`src/rtl/brazo_pkg.sv`:
```
// Shared types and constants for the pose teach-and-replay path.
// Holds the sequencer state encoding and the memory depth helper.
package brazo_pkg;

   typedef enum logic [2:0] {
      REC,
      PLAY_EMPTY,
      PLAY_READ,
      PLAY_LOAD,
      PLAY_DWELL
   } state_t;

   localparam int DEFAULT_DATA_WIDTH = 8;

   function automatic int pose_depth(input int depth_log2);
      return 1 << depth_log2;
   endfunction

endpackage

```
`src/rtl/pose_ram.sv`:
```
// Simple dual-port pose store: one synchronous write port and one registered read port.
// Deliberately reset-free so it maps onto block RAM or LUTRAM.
module pose_ram
   import brazo_pkg::*;
#(
   parameter int WIDTH  = 3 * DEFAULT_DATA_WIDTH,
   parameter int ADDR_W = 3
) (
   input  logic              clk,
   input  logic              we,
   input  logic [ADDR_W-1:0] waddr,
   input  logic [WIDTH-1:0]  wdata,
   input  logic [ADDR_W-1:0] raddr,
   output logic [WIDTH-1:0]  rdata
);

   localparam int DEPTH = pose_depth(ADDR_W);

   logic [WIDTH-1:0] mem_reg [DEPTH];

   always_ff @(posedge clk) begin
      if (we) begin
         mem_reg[waddr] <= wdata;
      end
      rdata <= mem_reg[raddr];
   end

endmodule

```
`src/rtl/pose_sequencer.sv`:
```
// Teach-and-replay stage: passes live poses through while recording, then loops
// the stored poses with a fixed dwell per pose.
module pose_sequencer
   import brazo_pkg::*;
#(
   parameter int DATA_WIDTH   = DEFAULT_DATA_WIDTH,
   parameter int DEPTH_LOG2   = 3,
   parameter int DWELL_CYCLES = 50_000_000
) (
   input  logic                  clk,
   input  logic                  rst,
   input  logic                  mode_play,
   input  logic                  rec_strobe,
   input  logic                  clear,
   input  logic [DATA_WIDTH-1:0] in_x,
   input  logic [DATA_WIDTH-1:0] in_y,
   input  logic [DATA_WIDTH-1:0] in_z,
   output logic [DATA_WIDTH-1:0] out_x,
   output logic [DATA_WIDTH-1:0] out_y,
   output logic [DATA_WIDTH-1:0] out_z,
   output logic                  out_valid,
   output logic [DEPTH_LOG2:0]   count,
   output logic [DEPTH_LOG2-1:0] index,
   output logic                  full,
   output logic                  overflow
);

   localparam int POSE_W  = 3 * DATA_WIDTH;
   localparam int DEPTH   = pose_depth(DEPTH_LOG2);
   localparam int DWELL_W = $clog2(DWELL_CYCLES);
   localparam logic [DEPTH_LOG2:0] DEPTH_CNT  = (DEPTH_LOG2 + 1)'(DEPTH);
   // The READ and LOAD cycles plus the transition cycle make up the rest of the dwell.
   localparam logic [DWELL_W-1:0]  DWELL_LAST = DWELL_W'(DWELL_CYCLES - 3);

   state_t                state_reg,     state_next;
   logic [DEPTH_LOG2:0]   count_reg,     count_next;
   logic [DEPTH_LOG2-1:0] index_reg,     index_next;
   logic [DWELL_W-1:0]    dwell_reg,     dwell_next;
   logic [POSE_W-1:0]     out_pose_reg,  out_pose_next;
   logic                  out_valid_reg, out_valid_next;
   logic                  overflow_reg,  overflow_next;
   logic                  strobe_prev_reg;
   logic                  clear_prev_reg;

   logic                  strobe_rise;
   logic                  clear_rise;
   logic                  ram_we;
   logic [POSE_W-1:0]     live_pose;
   logic [POSE_W-1:0]     ram_rdata;
   logic [DATA_WIDTH-1:0] out_axis [3];

   assign live_pose   = {in_x, in_y, in_z};
   assign strobe_rise = rec_strobe & ~strobe_prev_reg;
   assign clear_rise  = clear & ~clear_prev_reg;
   assign full        = (count_reg == DEPTH_CNT);

   pose_ram #(
      .WIDTH  (POSE_W),
      .ADDR_W (DEPTH_LOG2)
   ) u_pose_ram (
      .clk   (clk),
      .we    (ram_we),
      .waddr (count_reg[DEPTH_LOG2-1:0]),
      .wdata (live_pose),
      .raddr (index_reg),
      .rdata (ram_rdata)
   );

   always_ff @(posedge clk) begin
      if (!rst) begin
         state_reg       <= REC;
         count_reg       <= '0;
         index_reg       <= '0;
         dwell_reg       <= '0;
         out_pose_reg    <= '0;
         out_valid_reg   <= 1'b0;
         overflow_reg    <= 1'b0;
         strobe_prev_reg <= 1'b1;
         clear_prev_reg  <= 1'b1;
      end else begin
         state_reg       <= state_next;
         count_reg       <= count_next;
         index_reg       <= index_next;
         dwell_reg       <= dwell_next;
         out_pose_reg    <= out_pose_next;
         out_valid_reg   <= out_valid_next;
         overflow_reg    <= overflow_next;
         strobe_prev_reg <= rec_strobe;
         clear_prev_reg  <= clear;
      end
   end

   always_comb begin
      state_next     = state_reg;
      count_next     = count_reg;
      index_next     = index_reg;
      dwell_next     = dwell_reg;
      out_pose_next  = out_pose_reg;
      out_valid_next = out_valid_reg;
      overflow_next  = 1'b0;
      ram_we         = 1'b0;

      if (state_reg == REC) begin
         out_pose_next  = live_pose;
         out_valid_next = 1'b1;
         index_next     = '0;
         dwell_next     = '0;
         if (clear_rise) begin
            count_next = '0;
         end else if (strobe_rise) begin
            if (full) begin
               overflow_next = 1'b1;
            end else begin
               ram_we     = rst;
               count_next = count_reg + 1'b1;
            end
         end
         // Decide on the post-update count so a same-cycle clear never replays an empty list.
         if (mode_play) begin
            if (count_next != '0) begin
               state_next = PLAY_READ;
            end else begin
               state_next     = PLAY_EMPTY;
               out_valid_next = 1'b0;
            end
         end
      end else if (!mode_play) begin
         state_next = REC;
         index_next = '0;
         dwell_next = '0;
      end else begin
         case (state_reg)
            PLAY_EMPTY: begin
               out_valid_next = 1'b0;
            end
            PLAY_READ: begin
               state_next = PLAY_LOAD;
            end
            PLAY_LOAD: begin
               out_pose_next  = ram_rdata;
               out_valid_next = 1'b1;
               dwell_next     = '0;
               state_next     = PLAY_DWELL;
            end
            PLAY_DWELL: begin
               if (dwell_reg == DWELL_LAST) begin
                  dwell_next = '0;
                  state_next = PLAY_READ;
                  if ({1'b0, index_reg} == count_reg - 1'b1) begin
                     index_next = '0;
                  end else begin
                     index_next = index_reg + 1'b1;
                  end
               end else begin
                  dwell_next = dwell_reg + 1'b1;
               end
            end
            default: begin
               state_next = REC;
            end
         endcase
      end
   end

   for (genvar gi = 0; gi < 3; gi++) begin : g_axis
      assign out_axis[gi] = out_pose_reg[(2 - gi) * DATA_WIDTH +: DATA_WIDTH];
   end

   assign out_x     = out_axis[0];
   assign out_y     = out_axis[1];
   assign out_z     = out_axis[2];
   assign out_valid = out_valid_reg;
   assign count     = count_reg;
   assign index     = index_reg;
   assign overflow  = overflow_reg;

endmodule
```
`config.mk`:
```
export PLATFORM = ihp-sg13g2
export DESIGN_NAME = pose_sequencer
export DESIGN_NICKNAME = d
export VERILOG_FILES = /design/src/rtl/brazo_pkg.sv /design/src/rtl/pose_ram.sv /design/src/rtl/pose_sequencer.sv
export SDC_FILE = /design/constraint.sdc
export NUM_CORES = 1
export LEC_CHECK = 0
export ABC_AREA = 1
export BUFFER_PORTS_ARGS = -buffer_cell sg13g2_buf_4
export CORE_ASPECT_RATIO = 0.75
export CORE_MARGIN = 35
export CORE_UTILIZATION = 60
export DETAILED_ROUTE_END_ITERATION = 6
export PLACE_DENSITY = 0.82
export SLEW_MARGIN = 20
export SYNTH_ARGS = -nofsm -noshare
export SYNTH_HDL_FRONTEND = slang
export SYNTH_SLANG_ARGS = --single-unit
```
`constraint.sdc`:
```
create_clock -name clk -period 4.9 [get_ports clk]
set_clock_uncertainty 0.15 [all_clocks]
set_input_delay 0.98 -clock clk [delete_from_list [all_inputs] [get_ports clk]]
set_output_delay 0.98 -clock clk [all_outputs]
set_load 0.02 [all_outputs]
```
`ihp-sg13g2_excerpts/config.mk`:
```
# Excerpt of ihp-sg13g2/config.mk
# A value set with ?= is a default, which the design's own settings replace.
export DONT_USE_CELLS += \
sg13g2_lgcp_1 \
sg13g2_sighold \
sg13g2_slgcp_1 \
sg13g2_dfrbp_2
export CORE_MARGIN ?= 17.5
export PLACE_DENSITY ?= 0.65
export MIN_ROUTING_LAYER    ?= Metal2
export MAX_ROUTING_LAYER    ?= Metal5
```
`ihp-sg13g2_excerpts/tech.lef`:
```
# Excerpt of ihp-sg13g2/lef/sg13g2_tech.lef
LAYER Metal2
  TYPE ROUTING ;
  DIRECTION VERTICAL ;
  PITCH 0.48 ;
  WIDTH 0.20 ;
END Metal2
LAYER Metal3
  TYPE ROUTING ;
  DIRECTION HORIZONTAL ;
  PITCH 0.42 ;
  WIDTH 0.20 ;
END Metal3
LAYER Metal4
  TYPE ROUTING ;
  DIRECTION VERTICAL ;
  PITCH 0.48 ;
  WIDTH 0.20 ;
END Metal4
LAYER Metal5
  TYPE ROUTING ;
  DIRECTION HORIZONTAL ;
  PITCH 0.42 ;
  WIDTH 0.20 ;
END Metal5
# Excerpt of ihp-sg13g2/lef/sg13g2_stdcell.lef
SITE CoreSite
  CLASS CORE ;
  SIZE 0.48 BY 3.78 ;
END CoreSite
```
`ihp-sg13g2_excerpts/setRC.tcl`:
```
# Excerpt of ihp-sg13g2/setRC.tcl
# Resistance in kohm and capacitance in pF, per um of wire. Final timing uses extracted values instead.
set_layer_rc -layer Metal2 -resistance 2.53519E-03 -capacitance 1.69121E-04
set_layer_rc -layer Metal3 -resistance 1.54329E-03 -capacitance 1.82832E-04
set_layer_rc -layer Metal4 -resistance 6.31424E-04 -capacitance 1.66454E-04
set_layer_rc -layer Metal5 -resistance 6.84051E-04 -capacitance 8.57431E-05
set_wire_rc -signal -resistance 2.07259E-03 -capacitance 1.73072E-04
set_wire_rc -clock -resistance 2.48603E-03 -capacitance 1.44812E-04
```
`ihp-sg13g2_excerpts/cells.lib`:
```
/* Excerpt of the cell library that the flow read, with its values unchanged. It holds, for a
   selection of cell families, the type with the most total area after synthesis. Some cells of the
   worst setup path after layout are included. Delay tables are given for some arcs of that path.
   Everything else is left out. */
/* ihp-sg13g2/lib/sg13g2_stdcell_typ_1p20V_25C.lib */
library (sg13g2_stdcell_typ_1p20V_25C) {
  delay_model : table_lookup;
  capacitive_load_unit (1,pf);
  leakage_power_unit : "1pW";
  time_unit : "1ns";
  voltage_unit : "1V";
  nom_temperature : 25;
  nom_voltage : 1.2;
  operating_conditions (sg13g2_stdcell_typ_1p20V_25C) {
    process : 1;
    temperature : 25;
    voltage : 1.2;
  }
  lu_table_template (TIMING_DELAY_7x7ds1) {
    variable_1 : input_net_transition;
    variable_2 : total_output_net_capacitance;
  }
  cell (sg13g2_dfrbpq_1) {
    area : 48.9888;
    cell_leakage_power : 510.516;
    pin (Q) {
      direction : "output";
      function : "IQ";
    }
    pin (CLK) {
      direction : "input";
      capacitance : 0.00276968;
      rise_capacitance : 0.00296935;
      fall_capacitance : 0.00253673;
    }
    pin (D) {
      direction : "input";
      capacitance : 0.00141962;
      rise_capacitance : 0.00140953;
      fall_capacitance : 0.00142972;
    }
    pin (RESET_B) {
      direction : "input";
      capacitance : 0.00508666;
      rise_capacitance : 0.00509659;
      fall_capacitance : 0.00507838;
    }
    ff (IQ,IQN) {
      clear : "RESET_B'";
      clocked_on : "CLK";
      next_state : "D";
    }
  }
  cell (sg13g2_nand2_1) {
    area : 7.2576;
    cell_leakage_power : 81.2456;
    pin (Y) {
      direction : "output";
      function : "!(A*B)";
    }
    pin (A) {
      direction : "input";
      capacitance : 0.00288593;
      rise_capacitance : 0.00292764;
      fall_capacitance : 0.00284422;
    }
    pin (B) {
      direction : "input";
      capacitance : 0.00297812;
      rise_capacitance : 0.00309603;
      fall_capacitance : 0.0028602;
    }
  }
  cell (sg13g2_nor4_2) {
    area : 21.7728;
    pin (Y) {
      direction : "output";
      function : "!(A+B+C+D)";
      timing () {
        related_pin : "C";
        timing_sense : negative_unate;
        timing_type : combinational;
        cell_rise (TIMING_DELAY_7x7ds1) {
          index_1 ("0.0186, 0.0966, 0.174, 0.3294, 0.6408, 1.263, 2.5074");
          index_2 ("0.001, 0.0468, 0.078, 0.1296, 0.216, 0.36, 0.6");
          values ( \
            "0.0914896, 0.366506, 0.550948, 0.855455, 1.36546, 2.2153, 3.6316", \
            "0.115165, 0.392629, 0.577629, 0.883228, 1.39341, 2.24354, 3.6603", \
            "0.13108, 0.416917, 0.602156, 0.908036, 1.41844, 2.26848, 3.6865", \
            "0.153907, 0.466131, 0.653109, 0.959166, 1.47017, 2.32141, 3.73868", \
            "0.184139, 0.555214, 0.753106, 1.06475, 1.57717, 2.42881, 3.84633", \
            "0.230443, 0.693614, 0.92144, 1.25852, 1.78741, 2.64101, 4.05772", \
            "0.308915, 0.898428, 1.17894, 1.57503, 2.16212, 3.05847, 4.48963" \
          );
        }
      }
    }
    pin (A) {
      direction : "input";
      capacitance : 0.00575888;
      rise_capacitance : 0.00569235;
      fall_capacitance : 0.0058254;
    }
    pin (B) {
      direction : "input";
      capacitance : 0.00571716;
      rise_capacitance : 0.00569981;
      fall_capacitance : 0.0057345;
    }
    pin (C) {
      direction : "input";
      capacitance : 0.00567206;
      rise_capacitance : 0.00570015;
      fall_capacitance : 0.00564397;
    }
    pin (D) {
      direction : "input";
      capacitance : 0.00553397;
      rise_capacitance : 0.00571868;
      fall_capacitance : 0.00534926;
    }
  }
  cell (sg13g2_o21ai_1) {
    area : 9.072;
    cell_leakage_power : 126.64;
    pin (Y) {
      direction : "output";
      function : "!((A1+A2)*B1)";
      timing () {
        related_pin : "A2";
        timing_sense : negative_unate;
        timing_type : combinational;
        cell_rise (TIMING_DELAY_7x7ds1) {
          index_1 ("0.0186, 0.0966, 0.174, 0.3294, 0.6408, 1.263, 2.5074");
          index_2 ("0.001, 0.0234, 0.039, 0.0648, 0.108, 0.18, 0.3");
          values ( \
            "0.0584838, 0.216364, 0.323736, 0.501108, 0.797254, 1.29094, 2.11355", \
            "0.0878974, 0.251992, 0.359716, 0.537206, 0.834034, 1.32767, 2.1505", \
            "0.108542, 0.286795, 0.394957, 0.572486, 0.869307, 1.3633, 2.186", \
            "0.138326, 0.351492, 0.466028, 0.646014, 0.942668, 1.43697, 2.25916", \
            "0.182284, 0.454787, 0.590403, 0.787454, 1.09313, 1.58775, 2.4096", \
            "0.246029, 0.602823, 0.773941, 1.01491, 1.36082, 1.8818, 2.7062", \
            "0.341258, 0.812032, 1.03885, 1.34698, 1.78162, 2.39048, 3.28783" \
          );
        }
      }
    }
    pin (A1) {
      direction : "input";
      capacitance : 0.00337155;
      rise_capacitance : 0.00346418;
      fall_capacitance : 0.00327892;
    }
    pin (A2) {
      direction : "input";
      capacitance : 0.0033406;
      rise_capacitance : 0.00352754;
      fall_capacitance : 0.00315366;
    }
    pin (B1) {
      direction : "input";
      capacitance : 0.00320963;
      rise_capacitance : 0.00329962;
      fall_capacitance : 0.00311964;
    }
  }
}
```
**Use of the excerpt's cells after synthesis**

Cells by type:

| cell type | number | area of all instances (um^2) |
|---|---|---|
| dfrbpq_1 | 280 | 13,716.9 |
| o21ai_1 | 244 | 2,213.6 |
| nand2_1 | 229 | 1,662.0 |
| nor4_2 | 1 | 21.8 |
| other types (26) | 600 | 5,422.3 |
| total | 1,354 | 23,036.5 |

**Slew, load and delay along the final worst setup path**

Extracted parasitics: loads include the wires, and delays are computed at the effective capacitance, not at the whole load.

- Kind: input -> register
- Input arrival: 0.9800 ns

Arcs:

| cell type | arc | edge in and out | input wire delay (ns) | input slew (ns) | fanout | load (pF) | arc delay (ns) |
|---|---|---|---|---|---|---|---|
| buf_4 | A -> X | rise -> rise | 0.0001 | 0.0002 | 1 | 0.0041 | 0.0636 |
| inv_1 | A -> Y | rise -> fall | 0.0000 | 0.0213 | 2 | 0.0075 | 0.0360 |
| nor2_1 | B -> Y | fall -> rise | 0.0001 | 0.0289 | 2 | 0.0107 | 0.0965 |
| inv_1 | A -> Y | rise -> fall | 0.0001 | 0.1038 | 3 | 0.0150 | 0.0907 |
| nor4_2 | C -> Y | fall -> rise | 0.0002 | 0.0690 | 7 | 0.0404 | 0.3441 |
| and2_1 | A -> X | rise -> rise | 0.0009 | 0.3863 | 3 | 0.0135 | 0.1983 |
| nand3_1 | A -> Y | rise -> fall | 0.0001 | 0.0733 | 6 | 0.0362 | 0.2821 |
| buf_1 | A -> X | fall -> fall | 0.0007 | 0.3138 | 8 | 0.0337 | 0.2143 |
| buf_1 | A -> X | fall -> fall | 0.0005 | 0.1123 | 8 | 0.0470 | 0.1982 |
| buf_1 | A -> X | fall -> fall | 0.0018 | 0.1504 | 8 | 0.0362 | 0.1856 |
| o21ai_1 | A2 -> Y | fall -> rise | 0.0001 | 0.1182 | 1 | 0.0055 | 0.1274 |

- Data arrival time: 2.8212 ns
- Required time: 4.9146 ns
- Slack: 2.0934 ns

==> reports/metrics.cfg <==
[power_and_ir_drop]
leakage_uw=0.760
p_sw_uw=1540
intPower_uw=5720
finalPower_uw=7260
swShare=0.212
max-vdd-ir-drop_mv=4.63
clock_power_share=0.273
p_per_area_nw_per_um2=257
pwr-share-seq=0.573
power.share.combinational=0.153

[clock_tree]
hold_buffers=0
clockBufferDepth=3
clk_pin_slew_ns=0.03
numCtsBuffers=44
clock_latency_ns=0.30
cts.sinks=280
htreeDepth=3
cts_setup_buffers=0
cts_tree=done
root_buffer=buf_8
post_cts_resized=0

[place]
gp_congestion=0.502
dp.final_hpwl_um=34800
dp_cells=1733
portBuffers=62
post-place-ws_ns=1.88

[floorplanning]
io_pins=63
die_x_um=296
fp.dieArea_um2=71000
initial_utilization=0.613
row_count=44
tap_cells=0
core_area_um2=37600
fp.dieH_um=240

[synth]
synth-seq-cells=280
yosys-top-cells-area=dfrbpq_1 (60%), o21ai_1 (9.6%), nand2_1 (7.2%)
synth.distinct_cells=30
netlist.area_leader.share=0.595
synth.most_common_cell=dfrbpq_1
seq_area_frac_synth=0.595
yosys.area.top_type=dfrbpq_1
postSynthAreaPerCell_um2=17.0
netlist_instances=1354
ys.flop_type=dfrbpq_1
yosys_warnings=1
syn_area_um2=23000
synth_common_cells=dfrbpq_1 (280), o21ai_1 (244), nand2_1 (229), buf_1 (94), a21oi_1 (89)

[final_layout]
fill_cells=1603
regArea_um2=13700
nets=1808
drive_above_1_share=0.0707
utilization=0.751
final_cells=1782
largest_reg_flops=192
diodes=0
syn2layout_area_growth_pct=22.6
multiInputGateArea_um2=8090

[grt]
overflow=0
grt_max_degree=9
antenna_found_initial=0
grt_pass1_vias=10775
grt_pass1_wl_um=72500
grt_util_all_layers=0.0836

[worst_setup_path]
arrival_ns=2.82
cp.required_ns=4.91
criticalPathCategory=in -> reg
critPathMaxFanout=8
start_kind=primary input
r2r_cells=9
end_kind=flop

[timing]
slew_headroom=0.784
fin_crit_ns=2.81
timing.final.ws_setup_ns=2.09
min_period_over_period=0.573
drv_slew=0
drv_fanout=0
hold_viol=0
max_freq_ghz=0.356
setup_viol_count_final=0
tns_ns=0
rsz0062_at_grt=no
worst_pin_slew_ns=0.542

[drt]
dr.first_iter.drc_count=531
routed_wl_um=45900
antenna_left=0
route.detailed.drc=0
dr.pass1.iters=4
vias=10357
vias_per_cell=5.81
wl_per_cell_um=25.8

[status]
status=finished, final reports clean

[min_path]
holdPathStages=2
worstHoldPathType=reg -> reg

[flow_run]
maxCapViolations=0

-- critical path, cell delays in order --
cell	delay (ns)
buf_4	0.06
inv_1	0.04
nor2_1	0.10
inv_1	0.09
nor4_2	0.34
and2_1	0.20
nand3_1	0.28
buf_1	0.21
buf_1	0.20
buf_1	0.19
o21ai_1	0.13
-- metrics by stage --
step                instance area (um^2)  hold slack, ns
floorplan                          25100           0.116
global placement                   26200           0.124
detailed placement                 26200           0.130
CTS                                28200           0.137
global route                       28200           0.144
finish                             28200           0.137
-- power groups by stage --
| stage | Sequential, uW | Clock [uW] | Combinational [uW] |
|---|---|---|---|
| after floorplan | 4150 | 0 | 689 |
| after global placement | 4170 | 0 | 1060 |
| after detailed placement | 4180 | 0 | 1100 |
| after CTS | 4160 | 1990 | 1120 |
| after global routing | 4210 | 2070 | 1260 |
| final | 4160 | 1990 | 1110 |
-- metal layers --
metal   vias up  wire, um  track usage
Metal5        -         5            0
Metal4        2      1160     0.000828
Metal3      226     21900        0.147
Metal2     4717     22800        0.190
Metal1     5412         -            -
-- logic make-up (layout without fill, tap and decap cells) --
family,after synthesis,count (layout),synth area share
xor gates and xnor gates,6,6,0.00378
buffers and inverters,185,334,0.0530
muxes,20,20,0.0158
other,1,280,0.000315
and+or+nand+nor,452,452,0.157
AOI/OAI and AO/OA,410,410,0.175
DFF,280,280,0.595
-- path summary, 6_finish.rpt --
check | start | slack [ns] | endpoint
setup / recovery | rec_strobe | 2.09 | u_pose_ram.mem_reg[1][19]
hold / removal | u_pose_ram.mem_reg[0][16] | 0.14 | u_pose_ram.mem_reg[0][16]
setup reg to reg | state_reg[1] | 2.60 | u_pose_ram.mem_reg[1][19]
hold reg to reg | u_pose_ram.mem_reg[0][16] | 0.14 | u_pose_ram.mem_reg[0][16]
-- placed cells by master, fill, tap and decap left out, types with 26 or more instances in the layout --
cell        n
dfrbpq_1  280
tiehi     280
o21ai_1   244
nand2_1   229
buf_1     138
a21oi_1    89
inv_1      81
nor2_1     78
buf_4      62
nand2b_1   44
nand3_1    43
a221oi_1   41
buf_16     40
a22oi_1    26
-- final cells by class --
type                       count  area share
sequential                   280       0.486
multi-input combinational    888       0.287
timing repair buffer         200      0.0673
inverter                      85      0.0168
tie                          280      0.0720
clock buffer                  49      0.0718
Power figures use the tool's default switching activity.
